### src/rtl/fifo_arb_pkg.sv
// Shared types and default sizing for the shared-FIFO write arbiter.
package fifo_arb_pkg;

    typedef enum logic {
        IDLE   = 1'b0,
        LOCKED = 1'b1
    } arb_state_e;

    localparam int unsigned DEFAULT_NUM_REQ    = 4;
    localparam int unsigned DEFAULT_DATA_WIDTH = 32;

endpackage

### src/rtl/rr_arbiter.sv
// Combinational round-robin pick: the search starts one past rr_ptr and wraps.
module rr_arbiter
    import fifo_arb_pkg::*;
#(
    parameter int NUM_REQ   = DEFAULT_NUM_REQ,
    parameter int GID_WIDTH = $clog2(NUM_REQ)
) (
    input  logic [NUM_REQ-1:0]   req,
    input  logic [GID_WIDTH-1:0] rr_ptr,
    output logic [GID_WIDTH-1:0] winner,
    output logic                 any_req
);

    logic                 found;
    logic [GID_WIDTH-1:0] cand;

    always_comb begin
        winner  = '0;
        any_req = |req;
        found   = 1'b0;
        cand    = '0;
        for (int unsigned k = 1; k <= int'(NUM_REQ); k++) begin
            cand = GID_WIDTH'((int'(rr_ptr) + k) % int'(NUM_REQ));
            if (!found && req[cand]) begin
                winner = cand;
                found  = 1'b1;
            end
        end
    end

endmodule

### src/rtl/fifo_wr_arbiter.sv
// Packet-granular arbiter: grants one requester whole-packet access to a shared FIFO write port.
module fifo_wr_arbiter
    import fifo_arb_pkg::*;
#(
    parameter int NUM_REQ    = DEFAULT_NUM_REQ,
    parameter int DATA_WIDTH = DEFAULT_DATA_WIDTH,
    parameter int GID_WIDTH  = $clog2(NUM_REQ)
) (
    input  logic                          clk,
    input  logic                          rst,
    input  logic [NUM_REQ-1:0]            req_valid,
    input  logic [NUM_REQ*DATA_WIDTH-1:0] req_data,
    input  logic [NUM_REQ-1:0]            req_last,
    output logic [NUM_REQ-1:0]            req_ready,
    output logic                          fifo_wr,
    output logic [DATA_WIDTH-1:0]         fifo_wr_data,
    input  logic                          fifo_full,
    output logic [GID_WIDTH-1:0]          grant_id,
    output logic                          busy
);

    arb_state_e           state_q, state_d;
    logic [GID_WIDTH-1:0] rr_ptr_q, rr_ptr_d;
    logic [GID_WIDTH-1:0] grant_id_q, grant_id_d;

    logic [GID_WIDTH-1:0]  winner;
    logic                  any_req;
    logic [DATA_WIDTH-1:0] data_arr [NUM_REQ];

    for (genvar g = 0; g < NUM_REQ; g++) begin : g_unpack
        assign data_arr[g] = req_data[g*DATA_WIDTH +: DATA_WIDTH];
    end

    rr_arbiter #(
        .NUM_REQ   (NUM_REQ),
        .GID_WIDTH (GID_WIDTH)
    ) u_rr (
        .req     (req_valid),
        .rr_ptr  (rr_ptr_q),
        .winner  (winner),
        .any_req (any_req)
    );

    always_ff @(posedge clk) begin
        if (rst) begin
            state_q    <= IDLE;
            rr_ptr_q   <= GID_WIDTH'(NUM_REQ - 1);
            grant_id_q <= '0;
        end else begin
            state_q    <= state_d;
            rr_ptr_q   <= rr_ptr_d;
            grant_id_q <= grant_id_d;
        end
    end

    // Outputs are forced idle while rst is high so the reset cycle itself is quiet.
    always_comb begin
        state_d    = state_q;
        rr_ptr_d   = rr_ptr_q;
        grant_id_d = grant_id_q;
        req_ready  = '0;
        fifo_wr    = 1'b0;
        unique case (state_q)
            IDLE: begin
                if (any_req) begin
                    grant_id_d = winner;
                    state_d    = LOCKED;
                end
            end
            LOCKED: begin
                req_ready[grant_id_q] = ~fifo_full & ~rst;
                fifo_wr               = req_valid[grant_id_q] & ~fifo_full & ~rst;
                if (fifo_wr && req_last[grant_id_q]) begin
                    state_d  = IDLE;
                    rr_ptr_d = grant_id_q;
                end
            end
            default: state_d = IDLE;
        endcase
    end

    assign fifo_wr_data = rst ? data_arr[0] : data_arr[grant_id_q];
    assign grant_id     = grant_id_q;
    assign busy         = (state_q == LOCKED) & ~rst;

endmodule

### config.mk
export PLATFORM = ihp-sg13g2
export DESIGN_NAME = fifo_wr_arbiter
export DESIGN_NICKNAME = d
export VERILOG_FILES = /design/src/rtl/fifo_arb_pkg.sv /design/src/rtl/rr_arbiter.sv /design/src/rtl/fifo_wr_arbiter.sv
export SDC_FILE = /design/constraint.sdc
export NUM_CORES = 1
export LEC_CHECK = 0
export ABC_AREA = 1
export BUFFER_PORTS_ARGS = -buffer_cell sg13g2_buf_2
export CORE_MARGIN = 30
export CORE_UTILIZATION = 40
export CTS_CLUSTER_DIAMETER = 30
export DETAILED_ROUTE_END_ITERATION = 7
export GPL_ROUTABILITY_DRIVEN = 1
export MAX_ROUTING_LAYER = Metal4
export PLACE_DENSITY = 0.84
export SLEW_MARGIN = 20
export SYNTH_ARGS = -nofsm -noshare
export SYNTH_HDL_FRONTEND = slang
export SYNTH_SLANG_ARGS = --single-unit
### constraint.sdc
create_clock -name clk -period 1.3 [get_ports clk]
set_clock_uncertainty 0.15 [all_clocks]
set_input_delay 0 -clock clk [delete_from_list [all_inputs] [get_ports clk]]
set_output_delay 0 -clock clk [all_outputs]
set_load 0.01 [all_outputs]
# After elaboration in Yosys (flattened, before gate mapping)
# Index checks and enable logic that the tools add are counted.
classes:
  addsub: 4
  order_cmp: 7
  mux: 30
  bitwise: 9
  reduce_logical: 11
op_table:
  columns: ["operator", "n"]
  rows:
  - ["32-bit two-way mux", 3]
  - ["32-bit binary-select mux with 2-bit select", 1]
  - ["2-bit by 3-bit < comparator with 1-bit output, second input constant", 5]
  - ["1-bit two-way mux", 13]
  - ["1-bit binary-select mux with 2-bit select", 6]
  - ["2-bit two-way mux", 4]
  - ["1-bit logical AND", 5]
  - ["2-bit by 1-bit adder with 2-bit output, second input constant", 2]
  - ["2-bit adder, second input constant", 2]
  - ["1-bit AND", 4]
  - ["4-bit AND", 1]
  - ["4-bit two-way mux", 1]
  - ["2-bit AND reduction", 2]
  - ["4-bit OR reduction", 1]
  - ["3-bit greater-or-equal comparator, second input constant", 1]
  - ["1-bit zero test", 3]
  - ["1-bit inverter", 3]
  - ["2-bit inverter with 3-bit output", 1]
  - ["1-bit demux with 2-bit select", 1]
  - ["2-bit by 1-bit greater-or-equal comparator with 1-bit output, second input constant", 1]
  - ["1-bit case mux with 2 select lines", 1]
word_totals:
  regBits: 5
  output_inout_bits: 40
  word_cells: 64

# Logic depth before layout (Yosys ltp)
# Gate-level depths: netlist of the first run.
logic_depth:
  word_depth: 13
  ltp_mapped: 12

# Modules after synthesis
# A second synthesis of the first run with hierarchy kept.
unflattened:
  cells_unflattened: 342
  area_unflattened_um2: 3106.2
by_module_without_submodules:
  columns: ["module", "n_inst", "cells_per_inst", "area_per_inst_um2", "seq_area_each_um2"]
  rows:
  - ["fifo_wr_arbiter", 1, 292, 2627.3, 244.9]
  - ["rr_arbiter", 1, 50, 479.0, 0.0]

# Least setup slack after synthesis of the first run
# No wires, ideal clock.
synth_timing:
  path_kind: "reg2reg"
  from: "register grant_id_q[1], in the netlist grant_id[1]"
  to: "register rr_ptr_q[1]"
  setup_ps: 127
  arrival_ps: 817
  required_time_ps: 1023
  path_slack_ps: 206
  path_stages_with_launch: 10
  path_buffers: 0
  period_less_slack_ps: 1094
  path_cell_list: "dfrbpq_1 nand2_1 inv_1 nand2_1 nand2_1 nor2_1 nor2_2 nand2_2 nand2_1 nand3_1"
synth_via:
  elab_chain_cells: 6
  word_cells_on_any_way: 8
  cone_classes: "mux (4); bitwise (2); reduce/logical (2)"
synth_rtl:
  columns: ["element", "line_no", "source"]
  rows:
  - ["start, declared", "fifo_wr_arbiter.sv:24", "logic [GID_WIDTH-1:0] grant_id_q, grant_id_d;"]
  - ["start signal, assigned", "fifo_wr_arbiter.sv:52", "grant_id_q <= grant_id_d;"]
  - ["1-bit binary-select mux with 2-bit select", "fifo_wr_arbiter.sv:72", "fifo_wr = req_valid[grant_id_q] & ~fifo_full & ~rst;"]
  - ["1-bit two-way mux (implied by the code)", "fifo_wr_arbiter.sv:72", null]
  - ["1-bit AND (2 in a row)", "fifo_wr_arbiter.sv:72", null]
  - ["1-bit logical AND", "fifo_wr_arbiter.sv:73", "if (fifo_wr && req_last[grant_id_q]) begin"]
  - ["2-bit AND reduction (no source line)", null, null]
  - ["end signal, assigned", "fifo_wr_arbiter.sv:47", "rr_ptr_q <= GID_WIDTH'(NUM_REQ - 1);"]
  - ["end signal, assigned", "fifo_wr_arbiter.sv:51", "rr_ptr_q <= rr_ptr_d;"]
  - ["end, declared", "fifo_wr_arbiter.sv:23", "logic [GID_WIDTH-1:0] rr_ptr_q, rr_ptr_d;"]
# Parallel ways exist; a longest one is shown, timed or not. The select of a mux whose other input is x is not followed.
# A chain may end at the register's enable or synchronous reset.

# Final worst setup path of the first run
layout_timing:
  from: "register grant_id_q[1], in the netlist grant_id[1]"
  to: "output port fifo_wr_data[11]"
layout_via:
  elab_chain_cells: 5
layout_rtl:
  columns: ["element", "line_no", "source"]
  rows:
  - ["2-bit inverter with 3-bit output (implied by the code)", "fifo_wr_arbiter.sv:82", "assign fifo_wr_data = rst ? data_arr[0] : data_arr[grant_id_q];"]
  - ["32-bit binary-select mux with 2-bit select", "fifo_wr_arbiter.sv:82", null]
  - ["32-bit two-way mux (implied by the code) (2 in a row)", "fifo_wr_arbiter.sv:82", null]
  - ["32-bit two-way mux", "fifo_wr_arbiter.sv:82", null]
  - ["end, declared", "fifo_wr_arbiter.sv:16", "output logic [DATA_WIDTH-1:0] fifo_wr_data,"]
# No other way between the ends. The select of a mux whose other input is x is not followed.

==> impl_metrics.ini, run 1 <==
[final_layout]
num_antenna_cells = 0
final_nets = 685
syn2layout_area_growth_pct = 70.46
final_common_cell = buf_2
fin_area_sq_um = 4754
layout_common_cells = 190 x buf_2, 160 x nand2_1, 42 x inv_1
drive_above_1_share_pct = 39.45

[sta]
tns_ns = 0
timing.final.ws_setup_ns = 0.03966
hold_viol = 0
tightest_slew_ns = 0.1747
fin_crit_sh_pct = 96.95
rsz0062_at_grt = yes
relSlewSlack_pct = 93.03
slew_violations = 0
drv_fanout = 0
setup_viol = 0
max_freq_mhz = 793.4
fin_crit_ns = 1.260

[pwr]
leakagePower_nw = 161.2
seqPwrFrac_pct = 22.8
combPwrFrac_pct = 64.0
total_power_uw = 978.1
clockPowerShare_pct = 13.2
switching_share_pct = 37.72
p_sw_uw = 368.9
pwr_density_cell_nw_per_um2 = 205.8
vdd_drop_max_v = 0.002477
p_int_uw = 609.0

[die]
die_w_um = 143.5
start_util_pct = 40.38
dieArea_sq_um = 20590
taps = 0
rows = 22
coreArea_sq_um = 6906
ios = 179
die_h_um = 143.5

[clocking]
clk_pin_slew_ns = 0.03
cts_made_buffers = 3
clockBufferDepth = 2
clock_latency_ns = 0.16
h-tree-depth = 1
cts_root_buf = buf_4
clock-sinks = 5
cts_tree = built

[synth]
synth_area_sq_um = 2789
ys_ff_latch = 5
synth_warnings = 1
synth_cells = 338
postSynthAreaPerCell_sq_um = 8.251
yosysSeqAreaShare_pct = 8.784
synth.distinct_cells = 19

[global_route]
grt_max_degree = 9
antenna_found_initial = 0
grt_util_all_layers_pct = 11.71
grt_pass1_wl_mm = 18.45
grt.overflow.total = 0
grt_pass1_vias = 2552

[setup_path]
cp_slowest_cell = dfrbpq_2
path_class = flop to output pin
path_buf_inv = 4
critPathLaunchType = flop
crit_fanout = 8
rrSetupSlack_ns = 0.10
cp_top_family = buffers and inverters
cp-end-kind = output pin
arrival_ns = 1.11
cp_slowest_stage_delay_ns = 0.22
worstPathRequired_ns = 1.15
crit_chain = buf_1 > nor2_2 > nor2_2 > buf_4 > buf_2 > o21ai_1 > buf_2

[place]
pre_cts_slack_ns = 0.05172
placed_area_sq_um = 4576
port-buffer-count = 178
gp_congestion = 0.7950
dp_hpwl_mm = 12.12

[routing]
vias_per_cell = 4.927
drtAntennaViolNets = 0
firstDrtPassIters = 4
finalWirelength_mm = 13.52
wl_metal2_mm = 7.225
metal4_length_um = 378
drt_drc_violations_left = 0
num_vias = 2685
wl_per_cell_um = 24.80
drtIter0Drc = 176
wl_metal3_mm = 5.914

[status]
outcome = finished, final reports clean

[hold_path]
hold_class = input port to flop

[run]
drv_cap = 0
-- worst min-delay path, cell delays in order --
cell and delay [ns]:
buf_2 0.08, nor2_1 0.04, nand3_1 0.06, o21ai_1 0.06, nor2_1 0.06
-- state kept, by name (all words and copies together), names as in the netlist --
name / cells
rr_ptr_q: 2
state_q: 1
grant_id: 2
-- layer usage --
metal	global-route usage (%)	vias up	part of all wire (%)
Metal1	-	1450	-
Metal2	21.26	1159	53
Metal3	13.38	76	44
Metal4	0	0	2.8
Metal5	-	-	0
-- cells in the mapped netlist --
master | n | area, sq um
nand2b_1 | 1 | 9.072
inv_2 | 1 | 7.258
a22oi_1 | 2 | 21.70
inv_1 | 44 | 239.5
o21ai_1 | 35 | 317.5
nand3_1 | 38 | 344.7
nor2_1 | 18 | 130.6
buf_8 | 1 | 23.59
nor2_2 | 2 | 21.77
xnor2_1 | 1 | 14.52
tiehi | 1 | 7.258
nand2_2 | 2 | 21.77
xor2_1 | 1 | 14.52
buf_2 | 3 | 27.22
dfrbpq_1 | 5 | 244.9
a21oi_1 | 4 | 36.29
nor2b_1 | 4 | 36.29
nand2_1 | 163 | 1183
buf_1 | 12 | 87.09
-- power groups by stage --
stage                     clock network [mW]  logic [mW]  registers, mW
after detailed placement                   0       0.602          0.221
after global placement                     0       0.589          0.220
after CTS                              0.132       0.615          0.221
after global routing                   0.140       0.687          0.224
after floorplan                            0       0.274          0.220
final                                  0.129       0.626          0.223
-- worst paths after layout --
check	startpoint	to	cells past startpoint
worst max-delay path	grant_id[1]	fifo_wr_data[11]	7
worst min-delay path	req_valid[2]	state_q	5
worst max register to register	grant_id[0]	rr_ptr_q[1]	10
worst min register to register	state_q	state_q	2
-- stage by stage --
stage | cells | hold slack, ns | util [%]
after global placement | 533 | 0.005970 | 66.26
final | 545 | 0.05002 | 68.84
after detailed placement | 533 | 0.01810 | 66.26
after floorplan | 342 | -0.1063 | -
after global routing | 545 | 0.07630 | 68.84
after CTS | 541 | 0.04521 | 67.87
-- layout make-up --
class	count	area, sq um
multi-input cells	271	2170
fillers	414	2152
repair buffers	215	1985
inverters	45	263.1
flip-flops and latches	5	250.4
clock buffers	3	43.55
tie cells	5	36.29
clock inverters	1	5.443
-- cell families (layout without fill, tap and decap cells) --
family	Yosys count	in the layout	synth area share, %
DFF	5	5	8.784
xor gates and xnor gates	2	2	1.041
buffers and inverters	61	264	13.79
AOI/OAI and AO/OA	41	41	13.47
and+or+nand+nor	228	228	62.66
other	1	5	0.2603
-- what timing repair did --
item                                   4_1_cts  5_1_grt
setup buffers                                3        4
endpoints found under the hold margin        2        0
hold buffers                                 1        0
setup endpoints to repair                   31       35
pin swaps                                    1        3
gates resized for setup                     11       13
Power figures use the tool's default switching activity.
==> run 2, diff against run 1 <==
ABC_AREA = default   (was 1)
CORE_UTILIZATION = 39   (was 40)
==> impl_metrics.ini, run 2 <==
[die]
die_h_um = 142.0
coreArea_sq_um = 6477
ios = 179
taps = 0
dieArea_sq_um = 20170
die_w_um = 142.0
rows = 21
start_util_pct = 40.50

[sta]
fin_crit_sh_pct = 95.38
relSlewSlack_pct = 90.99
slew_violations = 0
hold_viol = 0
fin_crit_ns = 1.240
setup_viol = 0
fin_hold_ws_ns = 0.01763
drv_fanout = 0
tightest_slew_ns = 0.2259
max_freq_mhz = 806.5

[setup_path]
worstPathRequired_ns = 1.15
path_buf_inv = 5
cp-end-kind = output pin
arrival_ns = 1.09
crit_fanout = 7
cp_slowest_stage_delay_ns = 0.23
cp_top_family = buffers and inverters
path_class = flop to output pin
cp_slowest_cell = dfrbpq_2
crit_chain = buf_8 > inv_4 > nor2_2 > buf_1 > buf_2 > a22oi_1 > o21ai_1 > buf_2
path_common_cell = buf_2
critPathLaunchType = flop

[pwr]
switching_share_pct = 35.67
pwr_density_cell_nw_per_um2 = 225.5
vdd_drop_max_v = 0.003681
clockPowerShare_pct = 12.8
combPwrFrac_pct = 65.1
seqPwrFrac_pct = 22.1
p_int_uw = 658.3
leakagePower_nw = 154.4
p_sw_uw = 365.1

[routing]
drtAntennaViolNets = 0
finalWirelength_mm = 13.54
num_vias = 2474
vias_per_cell = 5.876
wl_per_cell_um = 32.17
firstDrtPassIters = 4
drt_drc_violations_left = 0
drtIter0Drc = 189

[final_layout]
num-fill-cells = 363
syn2layout_area_growth_pct = 73.03
final_common_cell = buf_2
fin_area_sq_um = 4540
final_nets = 561
drive_above_1_share_pct = 49.17
num_antenna_cells = 0
seq_area_sq_um = 248.6
multi_input_area_sq_um = 2094
layout_common_cells = 192 x buf_2, 65 x a22oi_1, 38 x o21ai_1

[synth]
synth.area.top_cells = a22oi_1 27%, mux2_1 22%, o21ai_1 13%, dfrbpq_1 9.3%, buf_8 3.6%
synth_area_sq_um = 2624
yosysSeqAreaShare_pct = 9.345
synth_top_area_share_pct = 26.90
synth_cells = 210
ys_ff_latch = 5
postSynthAreaPerCell_sq_um = 12.49
yosys.area.top_type = a22oi_1
synth_most_common_cell = a22oi_1
synth_common_cells = 65 x a22oi_1, 38 x o21ai_1, 32 x mux2_1
synth_warnings = 1
synth.distinct_cells = 26
ys.flop_type = dfrbpq_1

[clocking]
clock-sinks = 5
clockBufferDepth = 2
clock_latency_ns = 0.16
h-tree-depth = 1
cts_root_buf = buf_4
cts_tree = built
cts_made_buffers = 3
clk_pin_slew_ns = 0.03

[status]
outcome = finished, final reports clean

[place]
gp_congestion = 0.7953
port-buffer-count = 178
dp_hpwl_mm = 11.93
placed_area_sq_um = 4311

[run]
drv_cap = 0

[global_route]
grt_pass1_wl_mm = 18.09
grt_pass1_vias = 2389
grt_max_degree = 9
grt_util_all_layers_pct = 11.48
grt.overflow.total = 0
antenna_found_initial = 0

[hold_path]
hold_class = input port to flop
run 2: cell types whose count changed in the layout (fill, tap and decap cells not counted), moves of 4 or more:
cell / change
a22oi_1: +63
nor2_1: -11
mux2_1: +32
nor3_1: +7
nand2_2: -4
dlygate4sd3_1: +4
buf_1: +5
inv_1: -39
nand2_1: -159
nand3_1: -33
run 2: worst reg2reg max path: stages (launching register included):
cell and delay (ns):
dfrbpq_2 0.23, buf_1 0.16, mux4_1 0.14, nand2_2 0.08
o21ai_1 0.09, nor2b_1 0.11
run 2: final timing paths:
check,slack (ns),depth (start not counted),start,end
max,0.06,8,grant_id[1],fifo_wr_data[15]
min,0.02,4,req_valid[0],grant_id[1]
max reg2reg,0.22,5,grant_id[1],rr_ptr_q[1]
min reg2reg,0.20,2,rr_ptr_q[0],rr_ptr_q[0]
run 2: routing by layer:
| layer | vias up | routed length, um | global-route usage (%) |
|---|---|---|---|
| Metal2 | 1153 | 6670 | 19.73 |
| Metal4 | 0 | 293 | 0 |
| Metal5 | - | 0 | - |
| Metal1 | 1257 | - | - |
| Metal3 | 64 | 6579 | 13.99 |
run 2: cell type report:
type | instances | area share [%]
multi-input combinational | 179 | 46.12
timing repair buffer | 225 | 46.04
sequential | 5 | 5.476
clock buffer | 3 | 0.9592
inverter | 3 | 0.4796
clock inverter | 1 | 0.1199
tie | 5 | 0.7994
run 2: repair_timing:
action,in CTS,in global routing
setup endpoints to repair,19,33
endpoints found under the hold margin,3,0
gates resized for setup,7,13
pin swaps,0,1
setup buffers,0,4
hold buffers,5,0
run 2: power by group through the flow:
stage / registers [mW] / logic (mW) / clock network (mW)
after floorplan: 0.222 / 0.320 / 0
after global placement: 0.226 / 0.629 / 0
after detailed placement: 0.226 / 0.640 / 0
after CTS: 0.225 / 0.654 / 0.132
after global routing: 0.228 / 0.715 / 0.141
final: 0.226 / 0.666 / 0.131
run 2: kinds of logic (layout without fill, tap and decap cells):
family	Yosys count	after routing	synth area share [%]
AOI/OAI and AO/OA	106	106	41.09
and+or+nand+nor	39	39	13.64
muxes	34	34	25.06
buffers and inverters	25	232	10.59
DFF	5	5	9.345
other	1	5	0.2769
run 2: through the flow:
stage	cells	setup slack [ns]	power, mW	TNS [ns]	utilization [%]
CTS	417	0.003392	1.010	0	68.77
global placement	408	0.1652	0.8545	0	66.55
global route	421	-0.01299	1.084	-0.03960	70.08
floorplan	214	0.3068	0.5420	0	-
detailed placement	408	0.1386	0.8667	0	66.55
finish	421	0.06001	1.024	0	70.08
